`src/rtl/xsim_dma_client_arbiter.sv`:
```
// Round-robin arbiter sharing one DMA read/write port among NCLIENTS requesters.
// An owner FIFO records who issued each in-flight read so responses return in issue order.
module xsim_dma_client_arbiter #(
  parameter int NCLIENTS    = 4,
  parameter int OWNER_DEPTH = 4
) (
  input  logic                          CLK,
  input  logic                          RST_N,
  input  logic [NCLIENTS-1:0]           cli_req_valid,
  input  logic [NCLIENTS-1:0]           cli_req_write,
  input  logic [32*NCLIENTS-1:0]        cli_req_handle,
  input  logic [32*NCLIENTS-1:0]        cli_req_addr,
  input  logic [32*NCLIENTS-1:0]        cli_req_data,
  input  logic [4*NCLIENTS-1:0]         cli_req_be,
  output logic [NCLIENTS-1:0]           cli_req_ready,
  output logic [NCLIENTS-1:0]           cli_rsp_valid,
  output logic [31:0]                   cli_rsp_data,
  input  logic [NCLIENTS-1:0]           cli_rsp_ready,
  input  logic                          dma_rdy_readrequest,
  output logic                          dma_en_readrequest,
  output logic [31:0]                   dma_readrequest_handle,
  output logic [31:0]                   dma_readrequest_addr,
  input  logic                          dma_rdy_readresponse,
  input  logic [31:0]                   dma_readresponse_data,
  output logic                          dma_en_readresponse,
  output logic                          dma_en_write32,
  output logic [31:0]                   dma_write32_handle,
  output logic [31:0]                   dma_write32_addr,
  output logic [31:0]                   dma_write32_data,
  output logic [3:0]                    dma_write32_byteenable,
  output logic [$clog2(OWNER_DEPTH+1)-1:0] reads_outstanding
);

  localparam int IW = $clog2(NCLIENTS);
  localparam int PW = (OWNER_DEPTH > 1) ? $clog2(OWNER_DEPTH) : 1;
  localparam int CW = $clog2(OWNER_DEPTH + 1);

  logic [IW-1:0]       rr_ptr;
  logic [IW-1:0]       winner;
  logic [IW-1:0]       head;
  logic [IW-1:0]       owner_fifo [OWNER_DEPTH];
  logic [PW-1:0]       wr_ptr;
  logic [PW-1:0]       rd_ptr;
  logic [CW-1:0]       count;
  logic [NCLIENTS-1:0] eligible;
  logic                fifo_full;
  logic                found;
  logic                grant;
  logic                win_write;
  logic                rsp_avail;
  logic                push;
  logic                pop;
  int                  idx;

  // Full FIFO blocks reads using the registered count, so a same-cycle pop never frees a slot early.
  always_comb begin
    fifo_full = (count == CW'(OWNER_DEPTH));
    eligible  = '0;
    found     = 1'b0;
    winner    = '0;
    idx       = 0;
    for (int i = 0; i < NCLIENTS; i++) begin
      eligible[i] = cli_req_valid[i] &
                    (cli_req_write[i] | (dma_rdy_readrequest & ~fifo_full));
    end
    for (int k = 0; k < NCLIENTS; k++) begin
      idx = int'(rr_ptr) + k;
      if (idx >= NCLIENTS) idx = idx - NCLIENTS;
      if (!found && eligible[IW'(idx)]) begin
        found  = 1'b1;
        winner = IW'(idx);
      end
    end
  end

  always_comb begin
    grant                  = found & RST_N;
    win_write              = cli_req_write[winner];
    cli_req_ready          = grant ? (NCLIENTS'(1) << winner) : '0;
    dma_en_readrequest     = grant & ~win_write;
    dma_en_write32         = grant & win_write;
    dma_readrequest_handle = '0;
    dma_readrequest_addr   = '0;
    dma_write32_handle     = '0;
    dma_write32_addr       = '0;
    dma_write32_data       = '0;
    dma_write32_byteenable = '0;
    if (dma_en_readrequest) begin
      dma_readrequest_handle = cli_req_handle[32*int'(winner) +: 32];
      dma_readrequest_addr   = cli_req_addr[32*int'(winner) +: 32];
    end
    if (dma_en_write32) begin
      dma_write32_handle     = cli_req_handle[32*int'(winner) +: 32];
      dma_write32_addr       = cli_req_addr[32*int'(winner) +: 32];
      dma_write32_data       = cli_req_data[32*int'(winner) +: 32];
      dma_write32_byteenable = cli_req_be[4*int'(winner) +: 4];
    end
  end

  // Response path depends only on FIFO state and response-side inputs, never on the grant.
  always_comb begin
    head                = owner_fifo[rd_ptr];
    rsp_avail           = RST_N & (count != '0) & dma_rdy_readresponse;
    cli_rsp_valid       = rsp_avail ? (NCLIENTS'(1) << head) : '0;
    cli_rsp_data        = rsp_avail ? dma_readresponse_data : '0;
    dma_en_readresponse = rsp_avail & cli_rsp_ready[head];
    push                = dma_en_readrequest;
    pop                 = dma_en_readresponse;
    reads_outstanding   = count;
  end

  always_ff @(posedge CLK or negedge RST_N) begin
    if (!RST_N) begin
      rr_ptr <= '0;
      wr_ptr <= '0;
      rd_ptr <= '0;
      count  <= '0;
      for (int i = 0; i < OWNER_DEPTH; i++) owner_fifo[i] <= '0;
    end else begin
      if (grant) begin
        rr_ptr <= (int'(winner) == NCLIENTS - 1) ? '0 : winner + IW'(1);
      end
      if (push) begin
        owner_fifo[wr_ptr] <= winner;
        wr_ptr <= (int'(wr_ptr) == OWNER_DEPTH - 1) ? '0 : wr_ptr + PW'(1);
      end
      if (pop) begin
        rd_ptr <= (int'(rd_ptr) == OWNER_DEPTH - 1) ? '0 : rd_ptr + PW'(1);
      end
      case ({push, pop})
        2'b10:   count <= count + CW'(1);
        2'b01:   count <= count - CW'(1);
        default: count <= count;
      endcase
    end
  end

endmodule

```
`config.mk`:
```
export PLATFORM = ihp-sg13g2
export DESIGN_NAME = xsim_dma_client_arbiter
export DESIGN_NICKNAME = d
export VERILOG_FILES = /design/src/rtl/xsim_dma_client_arbiter.sv
export SDC_FILE = /design/constraint.sdc
export NUM_CORES = 1
export LEC_CHECK = 0
export BUFFER_PORTS_ARGS = -buffer_cell sg13g2_buf_2
export CAP_MARGIN = 0
export CORE_AREA = 18 18 205 208
export CTS_BUF_LIST = sg13g2_buf_16
export CTS_CLUSTER_SIZE = 6
export DETAILED_ROUTE_END_ITERATION = 16
export DIE_AREA = 0 0 223 226
export PLACE_DENSITY = 0.72
export SYNTH_ARGS = -nofsm -noshare
export SYNTH_HDL_FRONTEND = slang
export SYNTH_SLANG_ARGS = --single-unit
```
`constraint.sdc`:
```
create_clock -name CLK -period 2 [get_ports CLK]
set_input_delay 0.4 -clock CLK [delete_from_list [all_inputs] [get_ports CLK]]
set_output_delay 0.4 -clock CLK [all_outputs]
set_load 0.02 [all_outputs]
```
`ihp-sg13g2_excerpts/config.mk`:
```
# Excerpt of ihp-sg13g2/config.mk
# A value set with ?= is a default, which the design's own settings replace.
export DONT_USE_CELLS += \
sg13g2_lgcp_1 \
sg13g2_sighold \
sg13g2_slgcp_1 \
sg13g2_dfrbp_2
export CORE_MARGIN ?= 17.5
export PLACE_DENSITY ?= 0.65
export MIN_ROUTING_LAYER    ?= Metal2
export MAX_ROUTING_LAYER    ?= Metal5
```
`ihp-sg13g2_excerpts/tech.lef`:
```
# Excerpt of ihp-sg13g2/lef/sg13g2_tech.lef
LAYER Metal2
  TYPE ROUTING ;
  DIRECTION VERTICAL ;
  PITCH 0.48 ;
  WIDTH 0.20 ;
END Metal2
LAYER Metal3
  TYPE ROUTING ;
  DIRECTION HORIZONTAL ;
  PITCH 0.42 ;
  WIDTH 0.20 ;
END Metal3
LAYER Metal4
  TYPE ROUTING ;
  DIRECTION VERTICAL ;
  PITCH 0.48 ;
  WIDTH 0.20 ;
END Metal4
LAYER Metal5
  TYPE ROUTING ;
  DIRECTION HORIZONTAL ;
  PITCH 0.42 ;
  WIDTH 0.20 ;
END Metal5
# Excerpt of ihp-sg13g2/lef/sg13g2_stdcell.lef
SITE CoreSite
  CLASS CORE ;
  SIZE 0.48 BY 3.78 ;
END CoreSite
```
`ihp-sg13g2_excerpts/setRC.tcl`:
```
# Excerpt of ihp-sg13g2/setRC.tcl
# kohm/um and pF/um, for estimates until the routed wires are extracted.
set_layer_rc -layer Metal2 -resistance 2.53519E-03 -capacitance 1.69121E-04
set_layer_rc -layer Metal3 -resistance 1.54329E-03 -capacitance 1.82832E-04
set_layer_rc -layer Metal4 -resistance 6.31424E-04 -capacitance 1.66454E-04
set_layer_rc -layer Metal5 -resistance 6.84051E-04 -capacitance 8.57431E-05
set_wire_rc -signal -resistance 2.07259E-03 -capacitance 1.73072E-04
set_wire_rc -clock -resistance 2.48603E-03 -capacitance 1.44812E-04
```
`ihp-sg13g2_excerpts/cells.lib`:
```
/* Excerpt of the cell library that the flow read, with its values unchanged. Cells: for some kinds
   of gate, the type with the most total area after synthesis of run 1. Some cells of the worst
   setup path after synthesis of run 1 are included. Some of that path's arcs have their delay
   table, in full. Where several tables fit an arc's edges, the slowest sets its delay; tables that
   set no delay on this path are left out. Other cells, attributes and tables are omitted. */
/* ihp-sg13g2/lib/sg13g2_stdcell_typ_1p20V_25C.lib */
library (sg13g2_stdcell_typ_1p20V_25C) {
  delay_model : table_lookup;
  capacitive_load_unit (1,pf);
  leakage_power_unit : "1pW";
  time_unit : "1ns";
  voltage_unit : "1V";
  input_threshold_pct_fall : 50;
  input_threshold_pct_rise : 50;
  nom_temperature : 25;
  nom_voltage : 1.2;
  output_threshold_pct_fall : 50;
  output_threshold_pct_rise : 50;
  slew_lower_threshold_pct_fall : 20;
  slew_lower_threshold_pct_rise : 20;
  slew_upper_threshold_pct_fall : 80;
  slew_upper_threshold_pct_rise : 80;
  operating_conditions (sg13g2_stdcell_typ_1p20V_25C) {
    process : 1;
    temperature : 25;
    voltage : 1.2;
  }
  lu_table_template (TIMING_DELAY_7x7ds1) {
    variable_1 : input_net_transition;
    variable_2 : total_output_net_capacitance;
  }
  cell (sg13g2_and2_1) {
    area : 9.072;
    cell_leakage_power : 137.61;
    pin (X) {
      direction : "output";
      function : "(A*B)";
      max_capacitance : 0.3;
      timing () {
        related_pin : "A";
        timing_sense : positive_unate;
        timing_type : combinational;
        cell_rise (TIMING_DELAY_7x7ds1) {
          index_1 ("0.0186, 0.0966, 0.174, 0.3294, 0.6408, 1.263, 2.5074");
          index_2 ("0.001, 0.0234, 0.039, 0.0648, 0.108, 0.18, 0.3");
          values ( \
            "0.0662975, 0.135082, 0.178785, 0.250414, 0.370133, 0.569514, 0.901405", \
            "0.0984872, 0.168245, 0.211872, 0.283658, 0.403311, 0.603293, 0.934841", \
            "0.119611, 0.190195, 0.234048, 0.305842, 0.425474, 0.624939, 0.957404", \
            "0.149466, 0.222967, 0.266575, 0.337999, 0.457728, 0.657588, 0.989787", \
            "0.189275, 0.270038, 0.31354, 0.384691, 0.503639, 0.703789, 1.03538", \
            "0.24278, 0.336912, 0.380839, 0.4522, 0.570777, 0.769751, 1.10164", \
            "0.314294, 0.430414, 0.478318, 0.550556, 0.670703, 0.870141, 1.2022" \
          );
        }
      }
    }
    pin (A) {
      direction : "input";
      capacitance : 0.00254256;
    }
    pin (B) {
      direction : "input";
      capacitance : 0.00253612;
    }
  }
  cell (sg13g2_buf_4) {
    area : 14.5152;
    pin (X) {
      direction : "output";
      function : "A";
      max_capacitance : 1.2;
      timing () {
        related_pin : "A";
        timing_sense : positive_unate;
        timing_type : combinational;
        cell_rise (TIMING_DELAY_7x7ds1) {
          index_1 ("0.0186, 0.0966, 0.174, 0.3294, 0.6408, 1.263, 2.5074");
          index_2 ("0.001, 0.0936, 0.156, 0.2592, 0.432, 0.72, 1.2");
          values ( \
            "0.0708627, 0.146472, 0.190494, 0.262318, 0.382614, 0.582578, 0.915767", \
            "0.112562, 0.189354, 0.233147, 0.305124, 0.425221, 0.625319, 0.958699", \
            "0.142069, 0.221334, 0.264958, 0.336668, 0.456993, 0.657009, 0.989728", \
            "0.186016, 0.270647, 0.313167, 0.384914, 0.504516, 0.704125, 1.03711", \
            "0.250398, 0.343617, 0.387176, 0.458528, 0.576566, 0.774763, 1.10751", \
            "0.343592, 0.452729, 0.497676, 0.567669, 0.685707, 0.882699, 1.21466", \
            "0.476174, 0.609273, 0.659483, 0.731131, 0.84833, 1.04444, 1.3752" \
          );
        }
      }
    }
    pin (A) {
      direction : "input";
      capacitance : 0.00370215;
    }
  }
  cell (sg13g2_mux4_1) {
    area : 38.1024;
    cell_leakage_power : 464.975;
    pin (X) {
      direction : "output";
      function : "(A0*(!S0*!S1))+(A1*(S0*!S1))+(A2*(!S0*S1))+(A3*(S0*S1))";
      max_capacitance : 0.3;
      timing () {
        related_pin : "S0";
        timing_sense : positive_unate;
        timing_type : combinational;
        when : "(!A2 * A3 * S1)";
        cell_rise (TIMING_DELAY_7x7ds1) {
          index_1 ("0.0186, 0.0966, 0.174, 0.3294, 0.6408, 1.263, 2.5074");
          index_2 ("0.001, 0.0234, 0.039, 0.0648, 0.108, 0.18, 0.3");
          values ( \
            "0.120473, 0.201212, 0.245938, 0.31833, 0.438591, 0.638412, 0.971346", \
            "0.158619, 0.239544, 0.284612, 0.357111, 0.477384, 0.677227, 1.01079", \
            "0.187564, 0.270084, 0.315357, 0.387927, 0.508186, 0.708321, 1.04138", \
            "0.230923, 0.317411, 0.362997, 0.435976, 0.556406, 0.756398, 1.08933", \
            "0.294302, 0.388551, 0.435374, 0.508506, 0.629241, 0.828878, 1.16201", \
            "0.379656, 0.490892, 0.539744, 0.613962, 0.734719, 0.93428, 1.26718", \
            "0.489721, 0.62756, 0.683652, 0.761491, 0.883191, 1.08307, 1.41562" \
          );
        }
      }
    }
    pin (A0) {
      direction : "input";
      capacitance : 0.0027824;
    }
    pin (A1) {
      direction : "input";
      capacitance : 0.00275974;
    }
    pin (A2) {
      direction : "input";
      capacitance : 0.00278105;
    }
    pin (A3) {
      direction : "input";
      capacitance : 0.00284281;
    }
    pin (S0) {
      direction : "input";
      capacitance : 0.00824878;
    }
    pin (S1) {
      direction : "input";
      capacitance : 0.00501805;
    }
  }
  cell (sg13g2_nor2b_1) {
    area : 9.072;
    cell_leakage_power : 130.258;
    pin (Y) {
      direction : "output";
      function : "!(A+!B_N)";
      max_capacitance : 0.3;
    }
    pin (A) {
      direction : "input";
      capacitance : 0.00292348;
    }
    pin (B_N) {
      direction : "input";
      capacitance : 0.00226593;
    }
  }
}
```
; ---- Yosys cells after proc, flatten, opt, wreduce, memory -nomap -nowiden
; Index checks and enable logic that the tools add are counted.
[word_totals]
register_bits = 17
in_bits = 448
wordCells = 120
[classes]
n_addsub = 12
magnitude_cmp = 13
n_eq_ne = 6
n_shift = 6
n_mux = 47
bitwise_logic = 19
n_reduce_logical = 9
[op_table]
columns = cell, n
row1 = indexed part select 128 x 8 -> 32 bit, 3
row2 = 2-to-1 mux 32 bit, 6
row3 = 2-to-1 mux 2 bit, 14
row4 = < comparator 2 x 4 -> 1 bit (second input constant), 4
row5 = indexed part select 16 x 5 -> 4 bit, 1
row6 = greater-or-equal comparator 3 bit (second input constant), 5
row7 = 2-to-1 mux 1 bit, 14
row8 = binary-select mux 1 bit (select 2 bit), 6
row9 = 2-to-1 mux 4 bit, 3
row10 = bitwise AND 1 bit, 11
row11 = bitwise mux 8 bit, 1
row12 = == test 2 x 1 -> 1 bit (second input constant), 4
row13 = left shift 1 x 2 -> 4 bit (first input constant), 2
row14 = subtractor 2 x 1 -> 2 bit (second input constant), 4
row15 = adder 2 x 1 -> 2 bit (second input constant), 3
row16 = adder 2 x 2 -> 3 bit (second input constant), 2
row17 = < comparator 2 x 3 -> 1 bit (second input constant), 2
row18 = NOT 2 -> 3 bit, 2
row19 = one-hot mux 3 bit (2 select lines), 1
row20 = binary-select mux 2 bit (select 2 bit), 1
row21 = demux 2 bit (select 2 bit), 1
row22 = logical AND 1 bit, 4
row23 = OR 1 bit, 4
row24 = adder 2 x 1 -> 3 bit (second input constant), 1
row25 = other kinds (10), 13

; ---- Longest topological paths before layout
; Gate-level depths: netlist of run 1.
[logic_depth]
depth_word = 24
ltp_mapped = 14
ltp_nobuf = 9

; ---- Least setup slack after synthesis of run 1
; No wires, ideal clock.
[synth_path]
path_kind = input port to output port
startpoint = input port dma_rdy_readrequest
endpoint = output port dma_write32_addr[31]
t_arrival_ns = 1.745
required_time_ns = 1.600
setup_slack_ns = -0.145
cell_stages = 11
cell_sequence = o21ai_1 a21o_2 buf_8 a22oi_1 and2_1 and2_1 buf_1 buf_4 buf_2 mux4_1 nor2b_1
[synth_via]
elab_chain_cells = 20
elab_cells_between_ends = 41
cone_classes = 1 x shift / 23 x mux / 11 x bitwise / 6 x reduce/logical
[synth_rtl]
columns = element, line
row1 = from (decl), 19  ; input logic dma_rdy_readrequest,
row2 = bitwise AND 1 bit *, 64  ; (cli_req_write[i] | (dma_rdy_readrequest & ~fifo_full));
row3 = branches (longest 18 deep; another with binary-select mux 1 bit (select 2 bit)), -
row4 = 2-to-1 mux 32 bit *, 92  ; if (dma_en_write32) begin
row5 = to (decl), 28  ; output logic [31:0] dma_write32_addr,
; Mark *: on every way between the ends. The select of a mux whose other input is x is not followed.

; ---- Worst setup path after layout of run 1
[layout_path]
startpoint = input port cli_req_write[2]
endpoint = output port dma_readrequest_handle[25]
[layout_via]
elab_chain_cells = 20
elab_cells_between_ends = 35
cone_classes = 1 x shift / 23 x mux / 5 x bitwise / 6 x reduce/logical
[layout_rtl]
columns = element, line
row1 = from (decl), 10  ; input logic [NCLIENTS-1:0] cli_req_write,
row2 = branches (longest 19 deep; another with binary-select mux 1 bit (select 2 bit)), -
row3 = 2-to-1 mux 32 bit *, 88  ; if (dma_en_readrequest) begin
row4 = to (decl), 21  ; output logic [31:0] dma_readrequest_handle,
; Marks and branches as above.

; ---- Cells and area after synthesis of run 1, for the excerpt's cell types
[synth_cells_by_type]
columns = cell_type, n, total_area_um2
row1 = mux4_1, 103, 3924.5
row2 = and2_1, 107, 970.7
row3 = nor2b_1, 107, 970.7
row4 = buf_4, 5, 72.6
row5 = other types (31), 163, 2489.3
row6 = total, 485, 8427.9

; ---- Cell delays on the worst setup path before layout of run 1
; No wires, ideal clock.
[synth_launch]
path_kind = input port to output port
port_arrival_ns = 0.4000
[synth_arcs]
columns = cell_type, arc, edges, input_slew_ns, load_cap_pF, cell_delay_ns, out_arrival_ns
row1 = o21ai_1, A1->Y, rise->fall, 0.0000, 0.0027, 0.0470, 0.4470
row2 = a21o_2, B1->X, fall->fall, 0.0345, 0.0084, 0.1352, 0.5823
row3 = buf_8, A->X, fall->fall, 0.0389, 0.0145, 0.0775, 0.6597
row4 = a22oi_1, A1->Y, fall->rise, 0.0218, 0.0057, 0.0828, 0.7425
row5 = and2_1, A->X, rise->rise, 0.0886, 0.0056, 0.1096, 0.8521
row6 = and2_1, B->X, rise->rise, 0.0386, 0.0023, 0.0828, 0.9349
row7 = buf_1, A->X, rise->rise, 0.0244, 0.0094, 0.0769, 1.0118
row8 = buf_4, A->X, rise->rise, 0.0484, 0.0327, 0.1128, 1.1246
row9 = buf_2, A->X, rise->rise, 0.0502, 0.0983, 0.2138, 1.3385
row10 = mux4_1, S0->X, rise->rise, 0.2082, 0.0049, 0.2116, 1.5500
row11 = nor2b_1, B_N->Y, rise->rise, 0.0458, 0.0200, 0.1950, 1.7451
[synth_path_end]
t_arrival_ns = 1.7451
required_time_ns = 1.6000
setup_slack_ns = -0.1451

==> impl_metrics.json, run 1 <==
{
  "vias_per_cell": 5.98,
  "dp_hpwl_um": 45400,
  "metal4_usage_pct": 1.48,
  "numClockSinks": 17,
  "cts_root_buffer": "buf_16",
  "synth_area_leaders": "mux4_1 (47%), and2_1 (12%), nor2b_1 (12%)",
  "design_area_sq_um": 20500,
  "drive_above_1_share_pct": 73.1,
  "die_w_um": 223,
  "drt_iter0_drc": 614,
  "crit_path_end_kind": "output port",
  "tightest_slew_ns": 0.212,
  "leakage_nw": 1250,
  "synth_area_sq_um": 8430,
  "postPlaceCellArea_sq_um": 16000,
  "grt_antenna_before_repair": 0,
  "vias": 7672,
  "ys_seq_area_share_pct": 9.88,
  "vdd_drop_max_mv": 8.29,
  "cp-start-kind": "input pin",
  "cts_tree": "done",
  "insertedDiodeCount": 0,
  "synth_common_cells": "and2_1 (107), nor2b_1 (107), mux4_1 (103), buf_2 (25), dfrbpq_1 (17)",
  "grt_start_max_net_pins": 9,
  "dr_wl_metal3_um": 23300,
  "area_growth_pct": 144,
  "reg2reg_slack_ns": 0.10,
  "fmax_ghz": 0.424,
  "yosys_warnings": 1,
  "synth_ff_type": "dfrbpq_1",
  "fin_hold_ws_ns": 0.312,
  "hold_path.class": "flip-flop to flip-flop",
  "grt_busiest_layer": "Metal2",
  "core_sq_um": 35300,
  "clkTransAtPathRegs_ns": 0.02,
  "wl_per_cell_um": 44.2,
  "die_y_um": 226,
  "syn-instance-count": 485,
  "clk_latency_ns": 0.13,
  "drv_cap": 0,
  "drv_fanout": 0,
  "metal2Wirelength_um": 29200,
  "cts_buffer_depth": 2,
  "syn_nets": 933,
  "relSlewSlack_pct": 91.6,
  "finalCritPeriodShare_pct": 118,
  "critical_path_class": "input pin to output port",
  "htree_levels": 2,
  "maxSlewViolCount": 0,
  "gr-usage-metal2_pct": 34.2,
  "grtUsagemetal3_pct": 20.2,
  "yosysTopAreaCell": "mux4_1",
  "path_max_fanout": 8,
  "cp.required_ns": 1.60,
  "post_synth_num_cell_types": 35,
  "hold_violations": 0,
  "setup_viol": 169,
  "route.metal4.wl_um": 4150,
  "drtAntennaViolNets": 0,
  "drt_first_pass_iters": 7,
  "status": "finished, violations left",
  "grt_usage_pct": 13.6,
  "finalWorstSetupSlack_ns": -0.357,
  "io_buffers": 657,
  "power_density_nw_per_um2": 548,
  "nNetsFinal": 1729,
  "grt_first_pass_wirelength_um": 73600,
  "ys_seq_elements": 17,
  "yosys.area.top_type_share_pct": 46.6,
  "ioPinCount": 658,
  "violations": "setup timing",
  "min_period_ns": 2.36,
  "start_util_pct": 23.9,
  "rsz0062_at_grt": "true",
  "final.setup_skew_ns": 0.00140,
  "grt_overflow": 0,
  "cts_inserted_buffers": 5,
  "gp_congestion": 0.722,
  "route.detailed.drc": 0,
  "arrival_ns": 1.96,
  "rows": 50,
  "hold_buffers": 0,
  "grt_pass1_vias": 7769,
  "syn_avg_cell_area_sq_um": 17.4,
  "fp.dieArea_sq_um": 50400,
  "routed_wl_um": 56700,
  "tap_cells": 0
}
==> placed cells by master (no fill, tap or decap), drive strengths merged, types with 2 or more instances in the layout <==
cell    instances
nand4           4
o21ai           9
nand2b          2
buf           846
mux4          103
inv            13
nand2          12
xnor2           6
nand3          10
nor2b         107
a21oi          12
or2             2
a221oi          3
and2          109
a21o            5
dfrbpq         17
mux2            8
nor2            9
==> cells by family after synthesis <==
| kind of cell | synth area share [%] |
|---|---|
| XOR/XNOR | 1.21 |
| AO/OA/AOI/OAI | 3.83 |
| AND/OR/NAND/NOR | 27.7 |
| flip-flops | 9.88 |
| buffers and inverters | 9.11 |
| multiplexers | 48.3 |
==> through the flow <==
stage          std cells  total power [mW]  setup slack, ns  utilization (%)  setup TNS [ns]
2_1_floorplan        485              5.51          -0.0877                -           -8.63
3_3_place_gp        1235              7.84           -0.449             45.2          -57.75
3_5_place_dp        1238              7.93           -0.500             45.3          -63.08
4_1_cts             1265              10.4           -0.278             55.3          -37.49
5_1_grt             1282              11.6           -0.443             58.2          -65.81
6_report            1282              11.3           -0.357             58.2          -47.69
==> sequential cells by signal, summed over array words and instances, names as in the netlist <==
signal and count:
owner_fifo 8, reads_outstanding 3, rd_ptr 2, rr_ptr 2, wr_ptr 2
==> final timing paths <==
check / to / from / cells after the start
max reg2reg: owner_fifo[3] / reads_outstanding[2] / 12
min: wr_ptr[1] / wr_ptr[1] / 1
max: dma_readrequest_handle[25] / cli_req_write[2] / 15
max in group asynchronous: owner_fifo[0] / RST_N / 4
min reg2reg: wr_ptr[1] / wr_ptr[1] / 1
min in group asynchronous: reads_outstanding[2] / RST_N / 2
==> worst max-delay path, cell delays in order <==
cell and delay (ns):
buf_16 0.06, o21ai_1 0.14, a21o_1 0.12, o21ai_1 0.09
buf_1 0.09, a21o_1 0.13, buf_1 0.07, a221oi_1 0.20
nand2_2 0.09, and2_2 0.13, inv_8 0.07, buf_16 0.10
buf_16 0.07, and2_2 0.12, buf_8 0.08
==> timing repair <==
| item | in CTS | in global routing |
|---|---|---|
| resized for setup | 261 | 82 |
| setup endpoints to repair | 170 | 187 |
| setup buffers | 19 | 18 |
| pin swaps | 17 | 10 |
==> report_power, final <==
part / total (mW) / switching (mW) / internal (mW)
sequential: 0.783 / 0.0919 / 0.691
clock: 0.492 / 0.123 / 0.368
combinational: 9.98 / 3.53 / 6.44
total: 11.3 / 3.75 / 7.50
==> area by class of cell <==
cell class / instances / area [sq um]
Sequential cell: 17 / 833
Fill cell: 1675 / 14800
Multi-Input combinational cell: 406 / 7300
Clock inverter: 3 / 16.3
Timing Repair Buffer: 841 / 12100
Inverter: 10 / 81.6
Clock buffer: 5 / 227
==> per-layer routing <==
metal | share of wire (%) | up-vias
Metal2 | 52 | 3731
Metal5 | 0.085 | -
Metal1 | - | 3504
Metal3 | 41 | 431
Metal4 | 7.3 | 6
No activity file was read; power rests on OpenSTA's default activity.
==> run 2: changes to the inputs <==
--- a/config.mk
+++ b/config.mk
@@ -7,12 +7,13 @@
 export LEC_CHECK = 0
 export BUFFER_PORTS_ARGS = -buffer_cell sg13g2_buf_2
 export CAP_MARGIN = 0
-export CORE_AREA = 18 18 205 208
+export CELL_PAD_IN_SITES_DETAIL_PLACEMENT = 1
+export CELL_PAD_IN_SITES_GLOBAL_PLACEMENT = 2
+export CORE_UTILIZATION = 17
 export CTS_BUF_LIST = sg13g2_buf_16
 export CTS_CLUSTER_SIZE = 6
 export DETAILED_ROUTE_END_ITERATION = 16
-export DIE_AREA = 0 0 223 226
-export PLACE_DENSITY = 0.72
+export PLACE_DENSITY = 0.92
 export SYNTH_ARGS = -nofsm -noshare
 export SYNTH_HDL_FRONTEND = slang
 export SYNTH_SLANG_ARGS = --single-unit
==> impl_metrics.json, run 2 (synthesis gave the netlist of run 1 again) <==
{
  "drt_iter0_drc": 420,
  "drt_first_pass_iters": 4,
  "grt_first_pass_wirelength_um": 75500,
  "fin_hold_ws_ns": 0.312,
  "cts_buffer_depth": 2,
  "largest_reg_flops": 8,
  "clk_latency_ns": 0.13,
  "hold_violations": 0,
  "reg2reg_slack_ns": 0.08,
  "arrival_ns": 1.93,
  "cp.required_ns": 1.60,
  "crit_top_cell": "buf_16",
  "setup_viol": 169,
  "min_period_ns": 2.33,
  "die_w_um": 258,
  "htree_levels": 2,
  "core_sq_um": 48700,
  "cts_tree": "done",
  "drive_above_1_share_pct": 73.6,
  "grt_pass1_vias": 7919,
  "rows": 58,
  "hp-start": "wr_ptr[1]",
  "metal2Wirelength_um": 33000,
  "fmax_ghz": 0.429,
  "hold_path.class": "flip-flop to flip-flop",
  "fp.dieArea_sq_um": 66400,
  "cp_slowest_stage_delay_ns": 0.22,
  "grt_antenna_before_repair": 0,
  "drtAntennaViolNets": 0,
  "critical_path_class": "input pin to output port",
  "worstReg2RegEnd": "owner_fifo[3]",
  "crit_chain": "buf_16 -> o21ai_1 -> a21o_2 -> buf_1 -> o21ai_1 -> a21o_1 -> a221oi_1 -> nand2_2 -> and2_2 -> inv_8 -> buf_16 -> buf_16 -> buf_16 -> and2_2 -> buf_8",
  "drv_cap": 0,
  "final_cell_mix": "buf_2 (526), buf_8 (175), mux4_1 (103), nor2b_2 (93), buf_1 (71)",
  "relSlewSlack_pct": 91.3,
  "violations": "setup timing",
  "dp_hpwl_um": 50200,
  "cp-start-kind": "input pin",
  "tightest_slew_ns": 0.218,
  "reg2regPathDepth": 12,
  "grt_usage_pct": 10.6,
  "maxSlewViolCount": 0,
  "dr_wl_metal3_um": 25900,
  "path_max_fanout": 8,
  "vdd_drop_max_mv": 6.91,
  "numClockSinks": 17,
  "gp_congestion": 0.694,
  "cts_root_buffer": "buf_16",
  "wl_per_cell_um": 47.4,
  "fillers": 3296,
  "finalCritPeriodShare_pct": 117,
  "rsz0062_at_grt": "true",
  "vias": 7346,
  "crit_path_top_delay_cell": "a221oi_1",
  "routed_wl_um": 60800,
  "nNetsFinal": 1730,
  "crit_end": "dma_readrequest_addr[3]",
  "crit_path_end_kind": "output port",
  "route.metal4.wl_um": 1900,
  "io_buffers": 657,
  "area_growth_pct": 146,
  "drv_fanout": 0,
  "grt_start_max_net_pins": 9,
  "ioPinCount": 658,
  "multi_input_area_sq_um": 7290,
  "status": "finished, violations left",
  "vias_per_cell": 5.73,
  "final.setup_skew_ns": 0.00220,
  "clkTransAtPathRegs_ns": 0.02,
  "die_y_um": 258,
  "final_common_cell": "buf_2",
  "finalWorstSetupSlack_ns": -0.331,
  "grt_overflow": 0,
  "insertedDiodeCount": 0,
  "crit_path_start": "dma_rdy_readrequest",
  "power_density_nw_per_um2": 555,
  "cts_inserted_buffers": 5,
  "tap_cells": 0,
  "leakage_nw": 1920,
  "pre_cts_ws_ns": -0.453,
  "rr_startpoint": "reads_outstanding[0]",
  "seq_area_sq_um": 833,
  "route.detailed.drc": 0,
  "regMostFlops": "owner_fifo",
  "start_util_pct": 17.3
}
==> run 2: worst max-delay path, delay by kind of cell <==
| kind | cells | cell delay [ns] |
|---|---|---|
| AOI/OAI and AO/OA | 5 | 0.69 |
| buffers and inverters | 7 | 0.46 |
| and+or+nand+nor | 3 | 0.35 |
==> run 2: worst min-delay path by stage <==
stage | to | slack (ns) | cells after the start
finish | wr_ptr[1] | 0.31 | 1
global route | owner_fifo[0] | 0.33 | 1
CTS | wr_ptr[1] | 0.31 | 1
detailed placement | wr_ptr[1] | 0.30 | 1
global placement | wr_ptr[1] | 0.30 | 1
floorplan | wr_ptr[1] | 0.28 | 1
==> run 2: timing repair <==
item                       4_1_cts  5_1_grt
pin swaps                       17       20
hold buffers                     0        0
resized for setup              261      105
setup buffers                   25       23
hold endpoints to repair         0        0
setup endpoints to repair      169      170
==> run 2: power by group <==
group / total (mW) / switching (mW) / internal [mW]
registers: 0.781 / 0.0901 / 0.691
logic: 10.2 / 3.62 / 6.63
clock network: 0.494 / 0.125 / 0.368
==> run 2: layer usage <==
metal	share of wire [%]	track usage (%)	up-vias
Metal5	0	0	-
Metal4	3.1	0.124	0
Metal3	43	16.8	188
Metal2	54	26.5	3656
Metal1	-	-	3502
==> run 2: through the flow <==
step	TNS (ns)	total power, mW	cells	utilization [%]	instance area [sq um]
2_1_floorplan	-8.63	5.51	485	-	8880
3_3_place_gp	-52.98	7.97	1228	32.8	16000
3_5_place_dp	-58.81	8.07	1229	32.8	16000
4_1_cts	-39.05	10.5	1262	39.8	19400
5_1_grt	-61.38	11.9	1283	42.6	20800
6_report	-43.91	11.5	1283	42.6	20800
==> run 2: final cells by class <==
cell class | instances | share of cell area [%]
multi-input combinational | 406 | 35.1
sequential | 17 | 4.01
clock inverter | 3 | 0.0787
clock buffer | 5 | 1.09
inverter | 10 | 0.393
timing repair buffer | 842 | 59.3
